===== src/rtl/timer_cfg_arbiter.sv =====
// timer_cfg_arbiter: round-robin sharing of the TIMERS reload/enable port, plus TIMER1 overflow fan-out
module timer_cfg_arbiter #(
  parameter int NUM_CORES = 4
) (
  input  logic                      CLK,
  input  logic                      CPU_Reset,
  input  logic [NUM_CORES-1:0]      REQ,
  input  logic [16*NUM_CORES-1:0]   REQ_RELOAD,
  input  logic [NUM_CORES-1:0]      REQ_EN,
  output logic [NUM_CORES-1:0]      ACK,
  output logic                      BUSY,
  output logic                      TIMER1_EN,
  output logic                      TIMER_WR_LSB,
  output logic                      TIMER_WR_MSB,
  output logic                      TIMER_SET_REGISTER,
  output logic [7:0]                TIMERS_DATA,
  input  logic                      TIMER1_OV_Flag,
  output logic                      TIMER1_OV_Read,
  output logic [NUM_CORES-1:0]      OV_PEND,
  input  logic [NUM_CORES-1:0]      OV_CLR
);
  localparam int IW = $clog2(NUM_CORES);
  typedef enum logic [2:0] {IDLE, WR_LSB, WR_MSB, SET, DONE} state_t;
  state_t state;
  logic [IW-1:0] ptr, win, pick;
  logic [NUM_CORES-1:0][15:0] rl;
  logic [7:0] reload_hi;
  logic en;
  logic ov_new;
  int s;
  assign rl = REQ_RELOAD;
  assign ov_new = TIMER1_OV_Flag & ~TIMER1_OV_Read;
  // descending scan so the requester closest above ptr (with wrap) wins
  always_comb begin
    pick = ptr;
    s = 0;
    for (int j = NUM_CORES - 1; j >= 0; j--) begin
      s = int'(ptr) + j;
      s = s >= NUM_CORES ? s - NUM_CORES : s;
      pick = REQ[IW'(s)] ? IW'(s) : pick;
    end
  end
  always_ff @(posedge CLK) begin
    if (CPU_Reset) begin
      state <= IDLE;
      ptr <= '0;
      win <= '0;
      reload_hi <= '0;
      en <= 1'b0;
      ACK <= '0;
      BUSY <= 1'b0;
      TIMER1_EN <= 1'b0;
      TIMER_WR_LSB <= 1'b0;
      TIMER_WR_MSB <= 1'b0;
      TIMER_SET_REGISTER <= 1'b0;
      TIMERS_DATA <= '0;
    end else begin
      ACK <= '0;
      TIMER_WR_LSB <= 1'b0;
      TIMER_WR_MSB <= 1'b0;
      TIMER_SET_REGISTER <= 1'b0;
      case (state)
        IDLE: if (|REQ) begin
          win <= pick;
          reload_hi <= rl[pick][15:8];
          en <= REQ_EN[pick];
          state <= WR_LSB;
          BUSY <= 1'b1;
          TIMER_WR_LSB <= 1'b1;
          TIMERS_DATA <= rl[pick][7:0];
        end
        WR_LSB: begin
          state <= WR_MSB;
          TIMER_WR_MSB <= 1'b1;
          TIMERS_DATA <= reload_hi;
        end
        WR_MSB: begin
          state <= SET;
          TIMER_SET_REGISTER <= 1'b1;
        end
        SET: begin
          state <= DONE;
          ACK <= NUM_CORES'(1) << win;
          TIMER1_EN <= en;
          ptr <= win == IW'(NUM_CORES - 1) ? '0 : win + 1'b1;
        end
        DONE: begin
          state <= IDLE;
          BUSY <= 1'b0;
        end
        default: state <= IDLE;
      endcase
    end
  end
  // the read pulse suppresses itself for one cycle so a single flag clears once
  always_ff @(posedge CLK) begin
    if (CPU_Reset) begin
      TIMER1_OV_Read <= 1'b0;
      OV_PEND <= '0;
    end else begin
      TIMER1_OV_Read <= ov_new;
      OV_PEND <= (OV_PEND & ~OV_CLR) | {NUM_CORES{ov_new}};
    end
  end
endmodule


===== config.mk =====
export PLATFORM = asap7
export DESIGN_NAME = timer_cfg_arbiter
export DESIGN_NICKNAME = d
export VERILOG_FILES = /design/src/rtl/timer_cfg_arbiter.sv
export SDC_FILE = /design/constraint.sdc
export NUM_CORES = 1
export LEC_CHECK = 0
export BUFFER_PORTS_ARGS = -buffer_cell BUFx2_ASAP7_75t_R
export CAP_MARGIN = 20
export CORE_ASPECT_RATIO = 2
export CORE_UTILIZATION = 45
export CORNER = BC
export DETAILED_ROUTE_END_ITERATION = 10
export PLACE_DENSITY_LB_ADDON = 0.12
export SKIP_CTS_REPAIR_TIMING = 1
export SYNTH_ARGS = -nofsm -noshare
export SYNTH_HDL_FRONTEND = slang
export SYNTH_SLANG_ARGS = --single-unit

===== constraint.sdc =====
# times in ps, capacitances in fF
create_clock -name CLK -period 220 [get_ports CLK]
set_input_delay 33 -clock CLK [delete_from_list [all_inputs] [get_ports CLK]]
set_output_delay 33 -clock CLK [all_outputs]
set_load 2 [all_outputs]

-- Word-level counts from Yosys, hierarchy flattened
Cells that the tools add are included.
- $add $sub $neg: 8
- multipliers: 0
- div/mod/pow operators: 0
- order comparisons: 9
- eq/ne operators: 6
- shift-type cells: 1
- mux-type cells: 34
- bitwise logic cells: 7
- reduce and logical (&&, ||, !) cells: 9
- operator list (operator ; count):
    binary-select mux 16 bit (select 2 bit) ; 1
    two-way mux 2 bit ; 9
    less-than comparator 2 x 4 -> 1 bit, second input constant ; 4
    two-way mux 16 bit ; 1
    one-hot mux 8 bit (2 select lines) ; 1
    two-way mux 1 bit ; 13
    one-hot mux 3 bit (4 select lines) ; 1
    binary-select mux 1 bit (select 2 bit) ; 5
    >= comparator 3 bit, second input constant ; 3
    two-way mux 8 bit ; 1
    subtractor 2 x 1 -> 2 bit, second input constant ; 4
    adder 2 x 2 -> 3 bit, second input constant ; 2
    equality test 3 x 2 -> 1 bit, second input constant ; 2
    AND reduction 2 bit ; 3
    bitwise AND 4 bit ; 1
    NOT 4 bit ; 1
    OR 4 bit ; 1
    nonzero test 2 bit ; 2
    OR reduction 2 bit ; 2
    OR reduction 4 bit ; 1
    left shift 1 x 2 -> 4 bit, first input constant ; 1
    adder 2 x 1 -> 3 bit, second input constant ; 1
    equality test 3 x 1 -> 1 bit, second input constant ; 1
    equality test 3 bit, second input constant ; 1
    other kinds (10) ; 12
- register bits: 38
- bits in latches: 0
- memory bits (writable): 0
- bits in read-only memories: 0
- input port bits: 79
- output and inout bits: 22
- word-level logic and storage cells: 88
- memories kept: 0

-- Longest topological paths before layout
Gate-level depths: netlist (run 1).
- depth after elaboration: 14
- gate-level depth with buffers: 8
- gate-level depth less buffers: 6

-- Worst setup path before layout (run 1)
OpenSTA, ideal clock, no wires.
- kind: flip-flop to flip-flop
- start: reg ptr[1]
- end: reg TIMERS_DATA[3]
- library setup time: 9.2 ps
- arrival: 199.4 ps
- data required time: 210.8 ps
- setup slack: 11.5 ps
- cell stages (with the launch flop): 8
- path buffers: 1
- period minus slack after synthesis: 208.5 ps
- cell sequence: DFFHQNx1 > INVx2 > AO32x1 > AOI221x1 > BUFx6f > AO21x1 > OR2x2 > AO32x1
- word-level cells in the longest chain between the ends: 14
- elaborated cells on any way between the ends: 35
- those cells by class: add/sub (7); order compare (4); mux (24)
- RTL lines (what ; RTL line ; source):
    from (decl) ; 25 ; logic [IW-1:0] ptr, win, pick;
    from (signal assigned) ; 85 ; ptr <= win == IW'(NUM_CORES - 1) ? '0 : win + 1'b1;
    adder 2 x 2 -> 3 bit ; 38 ; s = int'(ptr) + j;
    >= comparator 3 bit or subtractor 2 x 1 -> 2 bit (tied branches) ; 39 ; s = s >= NUM_CORES ? s - NUM_CORES : s;
    two-way mux 2 bit ; 39 ;
    binary-select mux 1 bit (select 2 bit) ; 40 ; pick = REQ[IW'(s)] ? IW'(s) : pick;
    two-way mux 1 bit (not written as such) (2 in series) ; 40 ;
    two-way mux 2 bit (3 in series) ; 40 ;
    two-way mux 2 bit * ; 40 ;
    binary-select mux 16 bit (select 2 bit) * ; 70 ; TIMERS_DATA <= rl[pick][7:0];
    two-way mux 16 bit (not written as such) * ; 70 ;
    two-way mux 8 bit * ; 63 ; IDLE: if (|REQ) begin
    one-hot mux 8 bit (2 select lines) * ; 62 ; case (state)
    to (signal assigned) ; 70 ;
    to (signal assigned) ; 75 ; TIMERS_DATA <= reload_hi;
    to (decl) ; 16 ; output logic [7:0] TIMERS_DATA,
Every way passes the cells marked *; elsewhere a longest branch is shown, timed or not. The select of a mux whose other input is x is not followed.
A chain may end at the register's enable or synchronous reset.

-- Worst setup path after layout (run 1)
- start: reg ptr[1]
- end: reg TIMERS_DATA[5]
The elaborated chain is that of the path after synthesis.

==> results.yml, run 1 <==
status:
  outcome: "finished clean"
placement:
  hpwl_um: 622
  place_area_um2: 42.3
  port_buffers: 100
  place_congestion: 0.535
  dp_cells: 469
route:
  vias_per_cell: 6.06
  dr.pass1.iters: 4
  post_drt_wl_per_cell_um: 1.62
  vias: 2889
  drtIter0Drc: 72
  ant_nets: 0
  drc: 0
  drt_wl_total_um: 775
clock_network:
  cts_root_buf: "BUFx4"
  clk_pin_slew_ps: 18
  htreeDepth: 2
  cts_buffer_depth: 2
  cts_tree: "built"
  clock_latency_ps: 42
  cts_buffers: 5
  cts_sinks: 38
sta:
  rsz0062_at_grt: "false"
  final_max_slew_viol_count: 0
  finClkSkew_ps: 2.22
  setup_tns_ps: 0
  period_minus_slack_ps: 197
  setup_violations: 0
  timing.fmax_mhz: 5070
  relSlewSlack: 0.735
  fin_hold_ws_ps: 3.92
  tightest_slew_ps: 85.0
  period_share: 0.896
  finalHoldViolCount: 0
synth:
  synth-seq-cells: 38
  synth.top_cell.area_share: 0.336
  netlist_top_cells_area: "DFFHQNx1 34%, AO32x1 11%, AO21x1 10%"
  yosysUniqueCellTypes: 24
  yosysSeqAreaShare: 0.336
  yosysMostFrequentCell: "INVx1"
  syn_area_um2: 33.0
  synth.avg_cell_area_um2: 0.115
  synth_area_leader_cell: "DFFHQNx1"
  synthCells: 288
  synth_nets: 367
  yosysWarnings: 1
  synthTopCellsByCount: "47 x INVx1, 39 x AO21x1, 38 x DFFHQNx1"
  synth_ff_type: "DFFHQNx1"
  synthArstFlopShare: 0
final_layout:
  drive_above_1_share: 0.460
  finalNonFillerCells: 477
  final_cell_area_um2: 43.0
  fill_cells: 423
  layout.nets: 467
  syn_to_final_growth_pct: 30.4
  antenna_cells: 0
critical_path:
  end_kind: "flop"
  cp-start-kind: "flop"
  cp_data_arrival_time_ps: 239
  crit_fanout: 14
  worstSetupPathType: "flop to flop"
  required_ps: 262
grt:
  grt_max_degree: 36
  grtUsageTotal: 0.0857
  grt_pass1_wl_mm: 1.23
  grt_pass1_vias: 2788
  gr-total-overflow: 0
floorplan:
  die_area_um2: 114
  placementRows: 44
  dieWidth_um: 8.05
  die_y_um: 14.1
  start_util: 0.463
  core_area_um2: 71.2
  ioPinCount: 101
power_and_ir_drop:
  finalPower_w: 0.000758
  p_per_area_mw_per_mm2: 17600
  peakVddDrop_mv: 4.65
  p_leak_nw: 25.6
flow_run:
  cap_violations: 0
worst_hold_path:
  hp-class: "input port to flop"
## sequential cells by signal, indices dropped and copies added (netlist names)
name,count
reload_hi,8
TIMER_SET_REGISTER,1
ptr,2
BUSY,1
en,1
ACK,4
state,3
TIMERS_DATA,8
win,2
TIMER1_EN,1
TIMER_WR_MSB,1
OV_PEND,4
TIMER_WR_LSB,1
TIMER1_OV_Read,1
## final cells by class
type	instances	area (um2)	share of cell area
Multi-Input combinational cell	182	17.9	0.417
Sequential cell	38	11.1	0.258
Inverter	48	2.11	0.0492
Timing Repair Buffer	113	8.54	0.199
Tap cell	88	2.57	0.0597
Clock buffer	5	0.510	0.0119
Clock inverter	3	0.248	0.00576
## path summary, 6_finish.rpt
check	start	end	slack [ps]	cells after the start
setup / recovery	ptr[1]$_SDFFE_PP0P_	TIMERS_DATA[5]$_SDFFE_PP0P_	23	6
hold / removal	OV_CLR[1]	OV_PEND[1]$_SDFF_PP0_	4	3
setup reg to reg	ptr[1]$_SDFFE_PP0P_	TIMERS_DATA[5]$_SDFFE_PP0P_	23	6
hold reg to reg	OV_PEND[3]$_SDFF_PP0_	OV_PEND[3]$_SDFF_PP0_	42	2
## layout by cell type, fill, tap and decap left out, drive strengths merged, types with 2 or more instances in the layout
cell type,netlist,layout
AND2,22,22
AND3,13,13
AO21,39,39
AO221,7,7
AO32,30,30
AOI21,2,2
BUF,20,118
DFFHQN,38,38
INV,48,51
NAND2,9,9
NOR2,8,8
OA21,9,9
OA211,5,5
OR2,18,18
OR3,14,14
OR4,2,2
## metal layers
metal / track usage / routed length (um) / vias up
M7: 0 / 0 / -
M6: 0 / 0 / 0
M5: 0.0406 / 53 / 0
M4: 0.0371 / 83 / 51
M3: 0.187 / 391 / 202
M2: 0.152 / 247 / 1432
M1: - / - / 1204
## cell families after synthesis
group           after synthesis  share of synthesized area
flops                        38                      0.336
compound gates               95                      0.310
xor+xnor                      1                    0.00486
simple gates                 86                      0.229
buf+inv                      68                      0.120
## stage by stage
stage,utilization,worst slack (ps)
floorplan,-,11.5
global placement,0.593,9.71
detailed placement,0.593,8.93
CTS,0.604,23.6
global route,0.604,17.0
finish,0.604,22.9
## report_power, final
group	switching (W)	total, W	internal (W)	leakage [nW]
combinational	0.000124	0.000276	0.000152	18.9
clock	0.0000974	0.000161	0.0000632	0.560
sequential	0.0000161	0.000322	0.000306	6.14
## worst max-delay path, stage by stage, from the launching register on
cell	delay [ps]
DFFHQNx1	42
BUFx3	21
OR3x1	19
AO32x1	49
AO21x1	25
OR2x2	16
AO32x1	19
No activity file was read; power rests on OpenSTA's default activity.
==> run 2, diff against run 1 <==
--- a/config.mk
+++ b/config.mk
@@ -8,7 +8,8 @@
 export BUFFER_PORTS_ARGS = -buffer_cell BUFx2_ASAP7_75t_R
 export CAP_MARGIN = 20
 export CORE_ASPECT_RATIO = 2
-export CORE_UTILIZATION = 45
+export CORE_MARGIN = 1.5
+export CORE_UTILIZATION = 31
 export CORNER = BC
 export DETAILED_ROUTE_END_ITERATION = 10
 export PLACE_DENSITY_LB_ADDON = 0.12
==> run 2 against run 1 <==
Global-route usage fell by 2.3 points; design area rose by 2.6%; sequential share of layout area fell by 0.66 points; power rose by 12%; critical endpoint unchanged; sequential cell count did not move; critical path depth rose by 1; combinational power barely moved; non-clock buffer count did not move; highest routed layer unchanged; first-iteration DRC count fell by 5.6%; wire length rose by 19%; hold slack improved by 0.061 ps.
==> results.yml, run 2 (synthesis gave the netlist of run 1 again) <==
status:
  outcome: "finished clean"
critical_path:
  cp_data_arrival_time_ps: 241
  end_kind: "flop"
  worstSetupPathType: "flop to flop"
  crit_fanout: 18
  cp-start-kind: "flop"
  cp_num_buf_inv: 2
  slowest_stage: "DFFHQNx1"
  crit_family: "compound AO/OA/AOI/OAI gates"
  required_ps: 261
  cp_common_cell: "AO32x1"
  cpPeakStageDelay_ps: 44
  crit_path_cell_trace: "INVx2 > AO32x1 > AO221x2 > BUFx6f > AO32x1 > OR2x2 > AO32x1"
clock_network:
  cts_root_buf: "BUFx4"
  cts_buffer_depth: 2
  cts_buffers: 5
  cts_sinks: 38
  cts_tree: "built"
  clock_latency_ps: 42
  clk_pin_slew_ps: 18
  htreeDepth: 2
final_layout:
  final_cell_area_um2: 44.1
  layout_common_cells: "100 x BUFx2, 47 x INVx1, 39 x AO21x1"
  layout.nets: 467
  drive_above_1_share: 0.460
  syn_to_final_growth_pct: 33.8
  finalNonFillerCells: 495
  reg.largest.list: "TIMERS_DATA (8), reload_hi (8)"
  antenna_cells: 0
  final_common_cell: "BUFx2"
power_and_ir_drop:
  peakVddDrop_mv: 4.01
  pwr-share-comb: 0.327
  seq_power_share: 0.378
  p_int_w: 0.000614
  switchingPower_w: 0.000236
  p_clk_frac: 0.295
  p_per_area_mw_per_mm2: 19300
  p_leak_nw: 26.2
  netSwitchingFraction: 0.278
route:
  drc: 0
  drtIter0Drc: 68
  vias_per_cell: 5.83
  post_drt_wl_per_cell_um: 1.86
  ant_nets: 0
  drt_wl_total_um: 923
  vias: 2887
  dr.pass1.iters: 4
placement:
  place_area_um2: 42.8
  port_buffers: 100
  dp_cells: 487
  hpwl_um: 743
  place_congestion: 0.530
grt:
  busiest_layer: "M3"
  grt_use_m4: 0.0216
  grtUsagem3: 0.134
  grtUsageTotal: 0.0623
  gr-total-overflow: 0
  grt_max_degree: 36
  grt_pass1_wl_mm: 1.44
  grt_util_m2: 0.111
  grt_pass1_vias: 2972
floorplan:
  die_y_um: 17.6
  start_util: 0.319
  die_area_um2: 181
  placementRows: 53
  dieWidth_um: 10.3
  ioPinCount: 101
  core_area_um2: 104
sta:
  period_minus_slack_ps: 200
  timing.fmax_mhz: 5010
  setup_violations: 0
  setup_tns_ps: 0
  finClkSkew_ps: 1.92
  relSlewSlack: 0.813
  tightest_slew_ps: 59.8
  rsz0062_at_grt: "false"
  finalHoldViolCount: 0
  final_max_slew_viol_count: 0
  period_share: 0.908
worst_hold_path:
  hp-class: "input port to flop"
flow_run:
  cap_violations: 0
-- run 2: changes by cell type in the layout (fill, tap and decap cells not counted) --
cell and delta:
BUFx3 -1, BUFx12 +1, BUFx24 +1, INVx3 -2
BUFx6f +1, INVx5 -1, BUFx4f +1
-- run 2: final timing paths --
kind | start | endpoint | slack (ps) | cells after the start
max | ptr[1]$_SDFFE_PP0P_ | TIMERS_DATA[5]$_SDFFE_PP0P_ | 20 | 7
min | OV_CLR[2] | OV_PEND[2]$_SDFF_PP0_ | 4 | 3
max reg2reg | ptr[1]$_SDFFE_PP0P_ | TIMERS_DATA[5]$_SDFFE_PP0P_ | 20 | 7
min reg2reg | OV_PEND[3]$_SDFF_PP0_ | OV_PEND[3]$_SDFF_PP0_ | 42 | 2
-- run 2: area by class of cell --
cell class	instances	area, um2
fillers	586	59.4
multi-input cells	182	17.9
flip-flops and latches	38	11.1
repair buffers	113	8.60
well taps	106	3.09
inverters	48	2.11
clock buffers	8	1.30
-- run 2: routing by layer --
layer | vias to the layer above | routed length [um]
M6 | 0 | 0
M4 | 50 | 76
M7 | - | 0
M5 | 0 | 73
M1 | 1204 | -
M2 | 1466 | 322
M3 | 167 | 452
-- run 2: power groups by stage --
stage	Clock [W]	Combinational [W]	Sequential (W)
CTS	0.000253	0.000281	0.000322
global route	0.000260	0.000293	0.000323
floorplan	0	0.000211	0.000329
global placement	0	0.000280	0.000331
finish	0.000250	0.000278	0.000322
detailed placement	0	0.000280	0.000331
-- run 2: worst min-delay path, stage by stage --
cell     delay, ps
BUFx2           10
OR3x1           11
NAND2x1          5
-- run 2: stage by stage --
stage | hold slack, ps | util | worst slack, ps | total power [W]
2_1_floorplan | 30.6 | - | 11.5 | 0.000541
3_3_place_gp | 41.7 | 0.414 | 8.36 | 0.000611
3_5_place_dp | 42.2 | 0.414 | 6.34 | 0.000611
4_1_cts | 3.14 | 0.426 | 23.8 | 0.000856
5_1_grt | 2.48 | 0.426 | 14.6 | 0.000877
6_report | 3.98 | 0.426 | 20.3 | 0.000850
==> run 3, diff against run 2 <==
--- a/config.mk
+++ b/config.mk
@@ -5,7 +5,7 @@
 export SDC_FILE = /design/constraint.sdc
 export NUM_CORES = 1
 export LEC_CHECK = 0
-export BUFFER_PORTS_ARGS = -buffer_cell BUFx2_ASAP7_75t_R
+export BUFFER_PORTS_ARGS = -buffer_cell BUFx4_ASAP7_75t_R
 export CAP_MARGIN = 20
 export CORE_ASPECT_RATIO = 2
 export CORE_MARGIN = 1.5
==> run 3 against run 2 <==
Design area grew 7.2%; sequential cell count is the same; power grew 3.9%; utilization grew 3.1 points; critical path type unchanged; cell count grew 0.61%.
==> results.yml, run 3 (synthesis gave the netlist of run 1 again) <==
route:
  vias_per_cell: 5.97
  post_drt_wl_per_cell_um: 1.89
  drc: 0
  drt_wl_total_um: 941
  dr.pass1.iters: 3
  ant_nets: 0
  vias: 2971
  drtIter0Drc: 52
critical_path:
  crit_path_cell_trace: "INVx2 > AO32x1 > AO221x2 > BUFx6f > AO32x1 > OR2x2 > AO32x1"
  worstReg2RegStart: "ptr[1]$_SDFFE_PP0P_"
  startpoint: "ptr[1]$_SDFFE_PP0P_"
  crit_fanout: 18
  cp_data_arrival_time_ps: 239
  cpPeakStageDelay_ps: 43
  cp_common_cell: "AO32x1"
  end_kind: "flop"
  required_ps: 261
  slowest_stage: "DFFHQNx1"
  cp_num_buf_inv: 2
  crit_family: "compound AO/OA/AOI/OAI gates"
  worstSetupPathType: "flop to flop"
  cp-start-kind: "flop"
power_and_ir_drop:
  finalPower_w: 0.000883
  p_per_area_mw_per_mm2: 18700
  peakVddDrop_mv: 6.26
  p_leak_nw: 29.7
final_layout:
  syn_to_final_growth_pct: 43.4
  drive_above_1_share: 0.464
  final_common_cell: "BUFx4"
  final_cell_area_um2: 47.3
  layout.nets: 470
  reg.largest.list: "TIMERS_DATA (8), reload_hi (8)"
  antenna_cells: 0
  layout_common_cells: "105 x BUFx4, 47 x INVx1, 39 x AO21x1"
floorplan:
  die_area_um2: 181
  ioPinCount: 101
  start_util: 0.319
  placementRows: 53
  core_area_um2: 104
  dieWidth_um: 10.3
  die_y_um: 17.6
sta:
  finClkSkew_ps: 2.32
  setup_tns_ps: 0
  fin_hold_ws_ps: 8.21
  timing.fmax_mhz: 5040
  tightest_slew_ps: 51.8
  rsz0062_at_grt: "false"
  period_share: 0.901
  final_max_slew_viol_count: 0
  period_minus_slack_ps: 198
  setup_violations: 0
  finalHoldViolCount: 0
  relSlewSlack: 0.838
clock_network:
  clock_latency_ps: 42
  cts_tree: "built"
  cts_buffers: 5
  clk_pin_slew_ps: 18
  cts_buffer_depth: 2
  cts_sinks: 38
  cts_root_buf: "BUFx4"
  htreeDepth: 2
grt:
  grt_max_degree: 22
  grt_pass1_wl_mm: 1.44
  grtUsageTotal: 0.0629
  grt_pass1_vias: 2960
  gr-total-overflow: 0
worst_hold_path:
  worstHoldStart: "OV_CLR[0]"
  hp-class: "input port to flop"
status:
  outcome: "finished clean"
flow_run:
  cap_violations: 0
placement:
  port_buffers: 100
  place_congestion: 0.531
  hpwl_um: 764
  place_area_um2: 46.0
-- run 3: cell types whose count changed in the layout (fill, tap and decap cells not counted) --
cell | previous run | this run
BUFx4 | 5 | 105
BUFx3 | 10 | 13
BUFx2 | 100 | 0
-- run 3: area by class of cell --
cell class	count	area (um2)
Fill cell	592	56.2
Multi-Input combinational cell	182	17.9
Sequential cell	38	11.1
Clock buffer	8	1.30
Timing Repair Buffer	116	11.8
Tap cell	106	3.09
Inverter	48	2.11
-- run 3: routing by layer --
metal	wire length, um	global-route usage	share of wire
M7	0	0	0
M6	0	0	0
M5	76	0.0383	0.081
M4	67	0.0218	0.071
M3	472	0.135	0.50
M2	325	0.112	0.35
-- run 3: per-stage QoR --
stage               worst slack [ps]  std cells  utilization
finish                          21.8        498        0.457
floorplan                       11.5        288            -
global route                    16.3        498        0.457
global placement                6.71        490        0.444
CTS                             22.8        498        0.457
detailed placement              3.84        490        0.444
-- run 3: worst reg2reg max path: cells and delay by family, from the launching register on --
kind,cells,stage delay (ps)
buffers and inverters,2,32
AOI/OAI and AO/OA,4,106
DFF,1,43
and+or+nand+nor,1,17
-- run 3: path summary, 6_finish.rpt --
kind | endpoint | slack [ps] | cells past startpoint
worst min register to register | OV_PEND[0]$_SDFF_PP0_ | 42 | 2
worst max-delay path | TIMERS_DATA[4]$_SDFFE_PP0P_ | 22 | 7
worst max register to register | TIMERS_DATA[4]$_SDFFE_PP0P_ | 22 | 7
worst min-delay path | OV_PEND[0]$_SDFF_PP0_ | 8 | 3
-- run 3: power breakdown --
group	total [W]	internal [W]	leakage [nW]	switching, W
Combinational	0.000311	0.000184	22.4	0.000127
Clock	0.000250	0.000156	1.15	0.0000936
Sequential	0.000322	0.000306	6.14	0.0000158
